### src/rtl/seq_addsub.sv
// seq_addsub: multi-cycle W-bit adder/subtractor, CW bits per clock.
// One CW-bit adder slice with a registered carry; valid/ready on both sides.
module seq_addsub #(
  parameter int W  = 16,
  parameter int CW = 4
) (
  input  logic         clk,
  input  logic         rst_n,
  input  logic         in_valid,
  output logic         in_ready,
  input  logic [W-1:0] a,
  input  logic [W-1:0] b,
  input  logic         cin,
  input  logic         sub,
  output logic         out_valid,
  input  logic         out_ready,
  output logic [W-1:0] y,
  output logic         cout,
  output logic         ovf,
  output logic         zero
);

  localparam int NCH  = W / CW;
  localparam int CNTW = (NCH > 1) ? $clog2(NCH) : 1;

  typedef enum logic [1:0] {
    IDLE,
    RUN,
    DONE
  } state_t;

  state_t state, state_nx;

  logic [W-1:0]    a_q;
  logic [W-1:0]    b_q;
  logic [W-1:0]    s_q;
  logic            c_q;
  logic            sa_q;
  logic            sb_q;
  logic [CNTW-1:0] cnt_q;

  logic [CW-1:0]   a_ch;
  logic [CW-1:0]   b_ch;
  logic [CW:0]     csum;
  logic [W-1:0]    s_full;
  logic [W-1:0]    b_in;
  logic            last;
  logic            accept;
  logic            release_out;
  int              base;

  assign in_ready    = (state == IDLE);
  assign out_valid   = (state == DONE);
  assign accept      = in_ready && in_valid;
  assign release_out = out_valid && out_ready;
  assign last        = (cnt_q == CNTW'(NCH - 1));
  assign b_in        = sub ? ~b : b;

  // Current chunk plus the partial sum with this chunk merged in,
  // so the last edge can load the complete result directly.
  always_comb begin
    base   = int'(cnt_q) * CW;
    a_ch   = a_q[base +: CW];
    b_ch   = b_q[base +: CW];
    csum   = (CW+1)'(a_ch) + (CW+1)'(b_ch) + (CW+1)'(c_q);
    s_full = s_q;
    s_full[base +: CW] = csum[CW-1:0];
  end

  always_ff @(posedge clk or negedge rst_n) begin
    if (!rst_n) state <= IDLE;
    else        state <= state_nx;
  end

  always_comb begin
    state_nx = state;
    unique case (state)
      IDLE: if (accept)      state_nx = RUN;
      RUN:  if (last)        state_nx = DONE;
      DONE: if (release_out) state_nx = IDLE;
      default:               state_nx = IDLE;
    endcase
  end

  always_ff @(posedge clk or negedge rst_n) begin
    if (!rst_n) begin
      a_q   <= '0;
      b_q   <= '0;
      s_q   <= '0;
      c_q   <= 1'b0;
      sa_q  <= 1'b0;
      sb_q  <= 1'b0;
      cnt_q <= '0;
    end else if (accept) begin
      a_q   <= a;
      b_q   <= b_in;
      c_q   <= sub ? ~cin : cin;
      sa_q  <= a[W-1];
      sb_q  <= b_in[W-1];
      cnt_q <= '0;
    end else if (state == RUN) begin
      s_q   <= s_full;
      c_q   <= csum[CW];
      cnt_q <= cnt_q + CNTW'(1);
    end
  end

  // Visible result only updates on the final chunk edge.
  always_ff @(posedge clk or negedge rst_n) begin
    if (!rst_n) begin
      y    <= '0;
      cout <= 1'b0;
      ovf  <= 1'b0;
      zero <= 1'b0;
    end else if (state == RUN && last) begin
      y    <= s_full;
      cout <= csum[CW];
      zero <= (s_full == '0);
      ovf  <= (sa_q == sb_q) && (s_full[W-1] != sa_q);
    end
  end

endmodule

### config.mk
export PLATFORM = ihp-sg13g2
export DESIGN_NAME = seq_addsub
export DESIGN_NICKNAME = d
export VERILOG_FILES = /design/src/rtl/seq_addsub.sv
export SDC_FILE = /design/constraint.sdc
export NUM_CORES = 1
export LEC_CHECK = 0
export BUFFER_PORTS_ARGS = -buffer_cell sg13g2_buf_2
export CORE_MARGIN = 20
export CORE_UTILIZATION = 61
export CTS_CLUSTER_SIZE = 5
export DETAILED_ROUTE_END_ITERATION = 6
export MAX_ROUTING_LAYER = Metal4
export PLACE_DENSITY = 0.86
export SYNTH_ARGS = -nofsm -noshare
export SYNTH_HDL_FRONTEND = slang
export SYNTH_SLANG_ARGS = --single-unit
### constraint.sdc
create_clock -name clk -period 3.98 [get_ports clk]
set_input_delay 0.398 -clock clk [delete_from_list [all_inputs] [get_ports clk]]
set_output_delay 0.398 -clock clk [all_outputs]
set_load 0.005 [all_outputs]
## Word-level counts from Yosys, hierarchy flattened

Cells that the tools add are included.

| cells by class | value |
|---|---|
| add/sub/neg operators | 4 |
| eq/ne operators | 8 |
| shift-type cells | 4 |
| multiplexer cells | 11 |
| bitwise gates (word level) | 3 |
| reduce and logical (&&, ||, !) cells | 9 |

Operator list:

| cell | number |
|---|---|
| $neg 4->33 | 1 |
| $shift 4x33->16 const A | 1 |
| $shiftx 4x33->16 | 1 |
| $shiftx 16x5->4 | 2 |
| $bwmux 16 | 1 |
| $logic_not 16->1 | 1 |
| $mux 16 | 1 |
| $not 16->16 | 1 |
| $mux 2 | 5 |
| $pmux 2 s3 | 1 |
| $add 4x4->5 | 1 |
| $add 5x1->5 | 1 |
| $eq 2x2->1 const B | 2 |
| $logic_and 1x1->1 | 4 |
| $ne 2x1->1 const B | 2 |
| $mux 1 | 3 |
| $reduce_and 3->1 | 1 |
| $add 2x1->2 const B | 1 |
| $eq 2x1->1 const B | 1 |
| $logic_not 2->1 | 1 |
| $ne 2x2->1 const B | 1 |
| $not 1->1 | 2 |
| $reduce_and 2->1 | 1 |
| $reduce_bool 2->1 | 1 |
| 2 further kinds | 2 |

| storage, ports and cells | value |
|---|---|
| flip-flop bits (word level) | 74 |
| word-level logic and storage cells | 51 |

## Logic depth before layout (Yosys ltp)

Gate-level depths: netlist (run 1).

| depth | value |
|---|---|
| word-level depth | 7 |
| gate-level depth with buffers | 8 |
| depth with buffers taken out | 6 |

## Worst setup path after synthesis (run 1)

OpenSTA, ideal clock, no wires.

| path | value |
|---|---|
| kind | reg2reg |
| from | register cnt_q[0] |
| to | register s_q[11] |
| setup time | 0.118 ns |
| data arrival time | 1.313 ns |
| setup slack | 2.549 ns |
| cell stages (with the launch flop) | 8 |
| buffers on the path | 1 |
| clock period less this slack | 1.431 ns |
| path through | dfrbpq_1 > buf_16 > mux4_1 > o21ai_1 > a21oi_2 > a221oi_1 > and2_2 > mux2_2 |

| on the way | value |
|---|---|
| cells in the longest elaborated chain, start to end | 5 |

RTL lines:

| item | line | text |
|---|---|---|
| start: declaration | 40 | `logic [CNTW-1:0] cnt_q;` |
| start signal: assignment | 104 | `cnt_q <= cnt_q + CNTW'(1);` |
| $shiftx 16x5->4 (on tied branches) | 63, 64 |  |
| $add 4x4->5 | 65 | `csum = (CW+1)'(a_ch) + (CW+1)'(b_ch) + (CW+1)'(c_q);` |
| $add 5x1->5 | 65 |  |
| $shiftx 4x33->16 | 67 | `s_full[base +: CW] = csum[CW-1:0];` |
| $bwmux 16 * | 67 |  |
| end signal: assignment | 102 | `s_q <= s_full;` |
| end: declaration | 36 | `logic [W-1:0] s_q;` |

Mark *: on every way between the ends. The rest lies on a longest branch, timed or not.
A chain may end at the register's enable or synchronous reset.

## Final worst setup path (run 1)

| path | value |
|---|---|
| from | register cnt_q[0] |
| to | register s_q[7] |

Same word-level chain as after synthesis.

==> impl_metrics.toml, run 1 <==
[worst_setup_path]
max_stage_delay_ps = 360
crit_buf_inv = 2
reg2reg_to = "s_q[7]"
reg2reg_depth = 8
arrival_ps = 2330
cp-end-kind = "register"
critical_path.slowest_cell = "mux4_1"
start_kind = "register"
crit_top_cell = "buf_1"
cp_top_family = "compound AO/OA/AOI/OAI gates"
cp_cell_sequence = "buf_1 -> buf_1 -> mux4_1 -> o21ai_1 -> a21oi_2 -> a221oi_1 -> and2_2 -> mux2_2"
criticalPathCategory = "register to register"
cp.depth = 8
reg2reg_slack_ps = 1870
r2r_start = "cnt_q[0]"
endpoint = "s_q[7]"
crit_start = "cnt_q[0]"
cp.required_ps = 4200
crit_path_max_fanout = 8

[routing]
drt-total-wl_microns = 10300
drt-pass1-iter-count = 4
vias = 2354
drt_iter0_markers = 116
avgRoutedWirePerCell_microns = 26.8
drc = 0
viasPerCell = 6.11
ant_nets = 0

[clocking]
cts-root-buf = "buf_4"
clk_pin_slew_ps = 30
post_cts_resized = 0
clockBufferDepth = 2
cts_setup_buffers = 0
htree_levels = 4
hold_buffers = 0
cts_sinks = 71
clk_latency_ps = 330
cts_tree = "done"
cts_buffers = 17

[placed_design]
place_congestion = 0.666
placed_area_sq_um = 6810
numPortBuffers = 58
dp_hpwl_microns = 8230

[power]
p_per_area_nw_per_um2 = 443
swShare = 0.271
combPwrFrac = 0.346
p_switching_w = 0.000869
clockPowerShare = 0.156
p_leak_nw = 223
ir_worst_vdd_mv = 3.56
p_seq_frac = 0.499
intPower_w = 0.00234

[floorplanning]
die_width_microns = 141
die_area_sq_um = 19900
initial_core_util = 0.631
rows = 26
core_sq_um = 9910
tap_cells = 0
boundaryPins = 59
die_height_microns = 141

[sta]
slew_viol_final = 0
fanout_violations = 1
max_freq_ghz = 0.473
hold_violations = 0
finalCriticalPeriod_ps = 2110
timing.final.crit_share = 0.531
worst_slew_pin_slew_ps = 344
fin_skew_ps = 2.76
slew_headroom = 0.863
finalSetupViolCount = 0
setup_tns_ps = 0
rsz0062_at_grt = "false"

[cells_and_area]
fin_area_sq_um = 7250
areaGrowthSynthToFinish_pct = 15.9
nets = 416
diodes = 0
drive_above_1_share = 0.210

[logic_synthesis]
netlist_area_sq_um = 6250
ys_seq_elements = 71
synth.top_cell.area_share = 0.556
ys_seq_area_frac = 0.556
yosys-top-cells-count = "dfrbpq_1, mux2_1, nand2_1, o21ai_1, xnor2_1"
yosysUniqueCellTypes = 29
synth.most_common_cell = "dfrbpq_1"
synthesis.nets = 327
synth.avg_cell_area_sq_um = 21.6
synth_top_area_cell = "dfrbpq_1"
yosys_warnings = 1
synth_ff_type = "dfrbpq_1"
synthCells = 289
synthTopCellsByArea = "dfrbpq_1, mux2_1, mux4_1, xnor2_1, o21ai_1"

[hold_path]
hp-start = "out_ready"
min_path_cells = 3
hp-class = "input port to register"

[global_route]
grt_overflow = 0
grt_pass1_wl_microns = 16200
grt_pass1_vias = 2473
antenna_found_initial = 0
track_usage = 0.104
grt_max_degree = 17

[run_status]
status = "finished, violations left"
violations = "fanout limit"

[run]
drv_cap = 0
per-stage QoR:
| stage | worst slack, ps | cells | utilization | power, W | hold WS (ps) |
|---|---|---|---|---|---|
| CTS | 1870 | 385 | 0.732 | 0.00322 | 243 |
| global route | 1730 | 385 | 0.732 | 0.00337 | 229 |
| detailed placement | 1870 | 359 | 0.687 | 0.00272 | 277 |
| global placement | 1990 | 359 | 0.687 | 0.00266 | 273 |
| finish | 1870 | 385 | 0.732 | 0.00321 | 250 |
| floorplan | 2550 | 289 | - | 0.00243 | 262 |
area by class of cell:
cell class                 count  area, sq um
multi-input combinational    198         2580
sequential                    71         3480
fill                         417         2660
clock inverter                 9         49.0
timing repair buffer          84          715
clock buffer                  17          392
inverter                       6         32.7
cell usage in the layout (no fill, tap or decap):
master / count
a21o_1: 8
a21oi_1: 4
a21oi_2: 1
a221oi_1: 3
a22oi_1: 5
and2_1: 9
and2_2: 1
and3_1: 1
buf_1: 26
buf_2: 58
buf_4: 1
buf_8: 16
dfrbpq_1: 71
inv_1: 15
mux2_1: 42
mux2_2: 4
mux4_1: 8
nand2_1: 31
nand2b_1: 4
nand3_1: 2
nand3b_1: 2
nor2_1: 13
nor2b_1: 1
nor3_1: 3
o21ai_1: 27
or2_1: 4
or4_1: 2
xnor2_1: 21
xor2_1: 2
flip-flops by register name, summed over array words and instances, names as in the netlist:
register	flops
a_q	16
b_q	16
y	16
s_q	15
cnt_q	2
state	2
c_q	1
cout	1
ovf	1
zero	1
power by group through the flow:
stage          combinational [W]  sequential (W)  clock [W]
6_report                 0.00111         0.00160   0.000499
2_1_floorplan           0.000875         0.00156          0
3_5_place_dp             0.00110         0.00161          0
3_3_place_gp             0.00105         0.00160          0
4_1_cts                  0.00111         0.00161   0.000506
5_1_grt                  0.00121         0.00163   0.000532
logic make-up (layout without fill, tap and decap cells):
kind of cell    after synthesis  in the layout  synth area share
compound gates               48             48            0.0792
simple gates                 73             73            0.0969
mux                          54             54             0.183
buf+inv                      20            116            0.0308
flops                        71             71             0.556
xor+xnor                     23             23            0.0534
worst min-delay path: stages:
cell      delay (ps)
buf_2             50
nand2b_1          60
nand2_1           40
worst min path at each step:
stage | end
finish | state[1]
global route | a_q[10]
CTS | a_q[6]
detailed placement | b_q[4]
global placement | b_q[13]
floorplan | b_q[4]
per-layer routing:
layer	GRT usage	vias to the layer above	routed length, microns
Metal4	0	0	218
Metal3	0.109	38	4220
Metal2	0.202	1055	5870
Metal5	-	-	0
Metal1	-	1261	-
Power figures use the tool's default switching activity.
==> run 2, diff against run 1 <==
--- a/config.mk
+++ b/config.mk
@@ -7,11 +7,11 @@
 export LEC_CHECK = 0
 export BUFFER_PORTS_ARGS = -buffer_cell sg13g2_buf_2
 export CORE_MARGIN = 20
-export CORE_UTILIZATION = 61
+export CORE_UTILIZATION = 51
 export CTS_CLUSTER_SIZE = 5
 export DETAILED_ROUTE_END_ITERATION = 6
 export MAX_ROUTING_LAYER = Metal4
-export PLACE_DENSITY = 0.86
+export PLACE_DENSITY = 0.76
 export SYNTH_ARGS = -nofsm -noshare
 export SYNTH_HDL_FRONTEND = slang
 export SYNTH_SLANG_ARGS = --single-unit
==> constraint.sdc (replaced) <==
create_clock -name clk -period 1.75 [get_ports clk]
set_input_delay 0.175 -clock clk [delete_from_list [all_inputs] [get_ports clk]]
set_output_delay 0.175 -clock clk [all_outputs]
set_load 0.005 [all_outputs]
==> run 2 against run 1 <==
The run still ends with fanout limit unresolved; non-clock buffer count is 6 higher; critical path type unchanged; power is 130% higher; critical endpoint is now s_q[11]; global-route usage is 1.2 points lower; count of clock-buffer cells in the layout stayed put; utilization is 11 points lower; largest cell class unchanged; clock skew is 0.77 ps higher; combinational power is 130% higher; routed wire length hardly changed; hold slack worse by 220 ps; maximum frequency is 29% higher; die area is 14% higher; sequential power is 130% higher.
==> impl_metrics.toml, run 2 (same netlist as run 1, synthesis figures left out) <==
[routing]
drc = 0
wl_metal4_microns = 177
drt_iter0_markers = 112
wirelength_metal2_microns = 5540
viasPerCell = 5.96
metal3_length_microns = 4600
vias = 2329
drt-total-wl_microns = 10300
drt-pass1-iter-count = 4
highest_layer = "Metal4"
ant_nets = 0
avgRoutedWirePerCell_microns = 26.4

[placed_design]
numPortBuffers = 58
placed_area_sq_um = 6880
place_congestion = 0.687
dp_hpwl_microns = 8250

[cells_and_area]
diodes = 0
mostFrequentLayoutCells = "dfrbpq_1, buf_2, mux2_1"
drive_above_1_share = 0.215
final-seq-area_sq_um = 3480
reg_top3 = "a_q x16, b_q x16, y x16"
multi_input_area_sq_um = 2580
fill_cells = 580
areaGrowthSynthToFinish_pct = 17.0
nets = 422
fin_area_sq_um = 7320
final_common_cell = "dfrbpq_1"

[sta]
slew_viol_final = 0
max_freq_ghz = 0.610
slew_headroom = 0.888
finalSetupViolCount = 0
fin_skew_ps = 3.52
hold_violations = 0
rsz0062_at_grt = "false"
finalCriticalPeriod_ps = 1640
setup_tns_ps = 0
fanout_violations = 1
worst_slew_pin_slew_ps = 280
timing.final.crit_share = 0.937

[floorplanning]
die_height_microns = 151
boundaryPins = 59
initial_core_util = 0.535
die_width_microns = 151
tap_cells = 0
die_area_sq_um = 22700
rows = 28
core_sq_um = 11700

[clocking]
clockBufferDepth = 2
htree_levels = 4
clk_latency_ps = 340
cts_sinks = 71
clk_pin_slew_ps = 30
cts_buffers = 17
cts-root-buf = "buf_4"
cts_tree = "done"

[power]
power_w = 0.00736
ir_worst_vdd_mv = 10.3
p_leak_nw = 323
p_per_area_nw_per_um2 = 1010

[global_route]
grt_pass1_vias = 2482
grt_overflow = 0
antenna_found_initial = 0
grt_max_degree = 17
track_usage = 0.0918
grt_pass1_wl_microns = 16100

[run_status]
status = "finished, violations left"
violations = "fanout limit"

[worst_setup_path]
arrival_ps = 1860
crit_path_max_fanout = 8
criticalPathCategory = "register to register"
cp.required_ps = 1970
start_kind = "register"
cp-end-kind = "register"

[run]
drv_cap = 0

[hold_path]
hp-class = "input port to register"
## run 2: cell count changes in the layout (fill, tap and decap cells not counted), sizes merged
cell and delta:
buf +6
## run 2: power by group
group,total [W],internal [W],switching [W]
clock,0.00114,0.000704,0.000432
combinational,0.00257,0.00137,0.00121
sequential,0.00365,0.00330,0.000347
## run 2: metrics by stage
| step | setup slack, ps | cells | util | hold WS, ps |
|---|---|---|---|---|
| 6_report | 110 | 391 | 0.626 | 27.7 |
| 5_1_grt | 10.1 | 391 | 0.626 | 0.341 |
| 4_1_cts | 106 | 391 | 0.626 | 14.5 |
| 3_5_place_dp | 127 | 365 | 0.589 | 276 |
| 3_3_place_gp | 176 | 365 | 0.589 | 274 |
| 2_1_floorplan | 319 | 289 | - | 262 |
## run 2: final timing paths
| check | start | to | slack (ps) | cells after the start |
|---|---|---|---|---|
| max | cnt_q[0] | s_q[11] | 110 | 8 |
| min | out_ready | state[1] | 30 | 3 |
| min reg2reg | b_q[0] | b_q[0] | 280 | 2 |
| min in group asynchronous | rst_n | a_q[7] | 50 | 1 |
| max reg2reg | cnt_q[0] | s_q[11] | 110 | 8 |
| max in group asynchronous | rst_n | b_q[14] | 1180 | 3 |
## run 2: metal layers
| metal | vias to the layer above | track usage |
|---|---|---|
| Metal1 | 1278 | - |
| Metal2 | 1019 | 0.163 |
| Metal3 | 32 | 0.108 |
| Metal4 | 0 | 0 |
| Metal5 | - | - |
## run 2: layout make-up
class,instances,share of cell area
clock buffer,17,0.0536
timing repair buffer,90,0.107
sequential,71,0.475
inverter,6,0.00446
clock inverter,9,0.00669
multi-input combinational,198,0.353
## run 2: what timing repair did
action | in CTS | in global routing
hold buffers | 0 | 0
resized for setup | 0 | 0
endpoints found under the setup margin | 0 | 2
setup buffers | 0 | 0
## run 2: worst max-delay path, cell delays in order, from the launching register on
cell and delay (ps):
dfrbpq_1 220, buf_8 130, buf_2 120, mux4_1 320
nor2_1 130, a21oi_2 60, a221oi_1 240, and2_2 200
mux2_2 110
==> run 3, diff against run 2 <==
--- a/config.mk
+++ b/config.mk
@@ -7,11 +7,11 @@
 export LEC_CHECK = 0
 export BUFFER_PORTS_ARGS = -buffer_cell sg13g2_buf_2
 export CORE_MARGIN = 20
-export CORE_UTILIZATION = 51
+export CORE_UTILIZATION = 61
 export CTS_CLUSTER_SIZE = 5
 export DETAILED_ROUTE_END_ITERATION = 6
 export MAX_ROUTING_LAYER = Metal4
-export PLACE_DENSITY = 0.76
+export PLACE_DENSITY = 0.86
 export SYNTH_ARGS = -nofsm -noshare
 export SYNTH_HDL_FRONTEND = slang
 export SYNTH_SLANG_ARGS = --single-unit
==> constraint.sdc (replaced) <==
create_clock -name clk -period 1.89 [get_ports clk]
set_input_delay 0.189 -clock clk [delete_from_list [all_inputs] [get_ports clk]]
set_output_delay 0.189 -clock clk [all_outputs]
set_load 0.005 [all_outputs]
==> run 3 against run 2 <==
First-iteration DRC count is 12% lower; die area is 12% lower; sequential cell count did not move; the run still ends with fanout limit unresolved; largest power group unchanged; register-to-register slack better by 110 ps.
==> impl_metrics.toml, run 3 (same netlist as run 1, synthesis figures left out) <==
[run_status]
status = "finished, violations left"
violations = "fanout limit"

[routing]
ant_nets = 0
wirelength_metal2_microns = 5700
drt-pass1-iter-count = 4
metal3_length_microns = 4450
avgRoutedWirePerCell_microns = 26.8
vias = 2406
viasPerCell = 6.19
drc = 0
wl_metal4_microns = 268
drt_iter0_markers = 99
drt-total-wl_microns = 10400

[cells_and_area]
diodes = 0
drive_above_1_share = 0.211
final-seq-area_sq_um = 3480
multi_input_area_sq_um = 2580
reg_top3 = "a_q x16, b_q x16, y x16"
nets = 420
mostFrequentLayoutCells = "dfrbpq_1, buf_2, mux2_1"
areaGrowthSynthToFinish_pct = 16.7
fin_area_sq_um = 7290
final_common_cell = "dfrbpq_1"
fill_cells = 429

[floorplanning]
rows = 26
initial_core_util = 0.631
die_width_microns = 141
tap_cells = 0
die_area_sq_um = 19900
core_sq_um = 9910
boundaryPins = 59
die_height_microns = 141

[worst_setup_path]
criticalPathCategory = "register to register"
arrival_ps = 1890
reg2reg_depth = 8
cp-end-kind = "register"
start_kind = "register"
crit_path_max_fanout = 8
max_stage_delay_ps = 300
critical_path.slowest_cell = "mux4_1"
cp_cell_sequence = "buf_8 -> buf_1 -> mux4_1 -> xor2_1 -> and2_1 -> a221oi_1 -> and2_2 -> mux2_2"
cp.required_ps = 2110
reg2reg_slack_ps = 220

[global_route]
track_usage = 0.107
grt_max_degree = 17
grt_pass1_wl_microns = 16600
grt_pass1_vias = 2541
antenna_found_initial = 0
grt_overflow = 0

[power]
clockPowerShare = 0.156
p_switching_w = 0.00183
combPwrFrac = 0.343
ir_worst_vdd_mv = 9.62
p_seq_frac = 0.502
swShare = 0.270
p_per_area_nw_per_um2 = 929
p_leak_nw = 215
intPower_w = 0.00494

[clocking]
clk_pin_slew_ps = 30
cts_tree = "done"
cts_buffers = 17
post_cts_resized = 0
hold_buffers = 0
cts-root-buf = "buf_4"
clk_latency_ps = 330
cts_sinks = 71
htree_levels = 4
clockBufferDepth = 2
cts_setup_buffers = 0

[sta]
slew_headroom = 0.894
rsz0062_at_grt = "false"
setup_tns_ps = 0
finalSetupViolCount = 0
slew_viol_final = 0
worst_slew_pin_slew_ps = 265
fanout_violations = 1
max_freq_ghz = 0.599
finalCriticalPeriod_ps = 1670
hold_violations = 0
fin_skew_ps = 3.69
timing.final.crit_share = 0.884

[hold_path]
min_path_cells = 2
hp-class = "input port to register"

[run]
drv_cap = 0

[placed_design]
placed_area_sq_um = 6850
numPortBuffers = 58
place_congestion = 0.661
dp_hpwl_microns = 8230
==> run 3: cell types whose count changed in the layout (fill, tap and decap cells not counted), sizes merged <==
cell	delta
buf	-2
==> run 3: layout make-up <==
type / count / share of cell area
Clock inverter: 9 / 0.00672
Multi-Input combinational cell: 198 / 0.354
Sequential cell: 71 / 0.477
Inverter: 6 / 0.00448
Timing Repair Buffer: 88 / 0.104
Clock buffer: 17 / 0.0537
==> run 3: final timing paths <==
kind | endpoint | from
worst min-delay path | a_q[13] | a[13]
worst max register to register | y[15] | cnt_q[0]
worst max-delay path | y[15] | cnt_q[0]
worst min register to register | b_q[0] | b_q[0]
min in group asynchronous | a_q[14] | rst_n
max in group asynchronous | y[7] | rst_n
==> run 3: power by group through the flow <==
| stage | clock, W | sequential (W) | combinational, W |
|---|---|---|---|
| after floorplan | 0 | 0.00328 | 0.00184 |
| after global placement | 0 | 0.00340 | 0.00223 |
| after detailed placement | 0 | 0.00343 | 0.00231 |
| after CTS | 0.00107 | 0.00341 | 0.00232 |
| after global routing | 0.00113 | 0.00346 | 0.00253 |
| final | 0.00106 | 0.00340 | 0.00232 |
==> run 3: critical path, delay by kind of cell (launching register included) <==
kind	cells	cell delay, ps
compound gates	1	210
flops	1	220
simple gates	2	300
buf+inv	2	240
mux	2	410
xor+xnor	1	170
==> run 3: metrics by stage <==
stage                     std cells  setup slack (ps)  utilization  hold WS, ps  total power (W)
after floorplan                 289               459            -          262          0.00512
final                           389               220        0.736         46.2          0.00677
after detailed placement        363               230        0.692          280          0.00574
after global placement          363               293        0.692          277          0.00563
after global routing            389               114        0.736         16.5          0.00712
after CTS                       389               214        0.736         30.9          0.00680
==> run 3: metal layers <==
metal   GRT usage  vias up  part of all wire
Metal1          -     1276                 -
Metal2      0.201     1083              0.55
Metal3      0.116       47              0.43
Metal4    0.00142        0             0.026
Metal5          -        -                 0
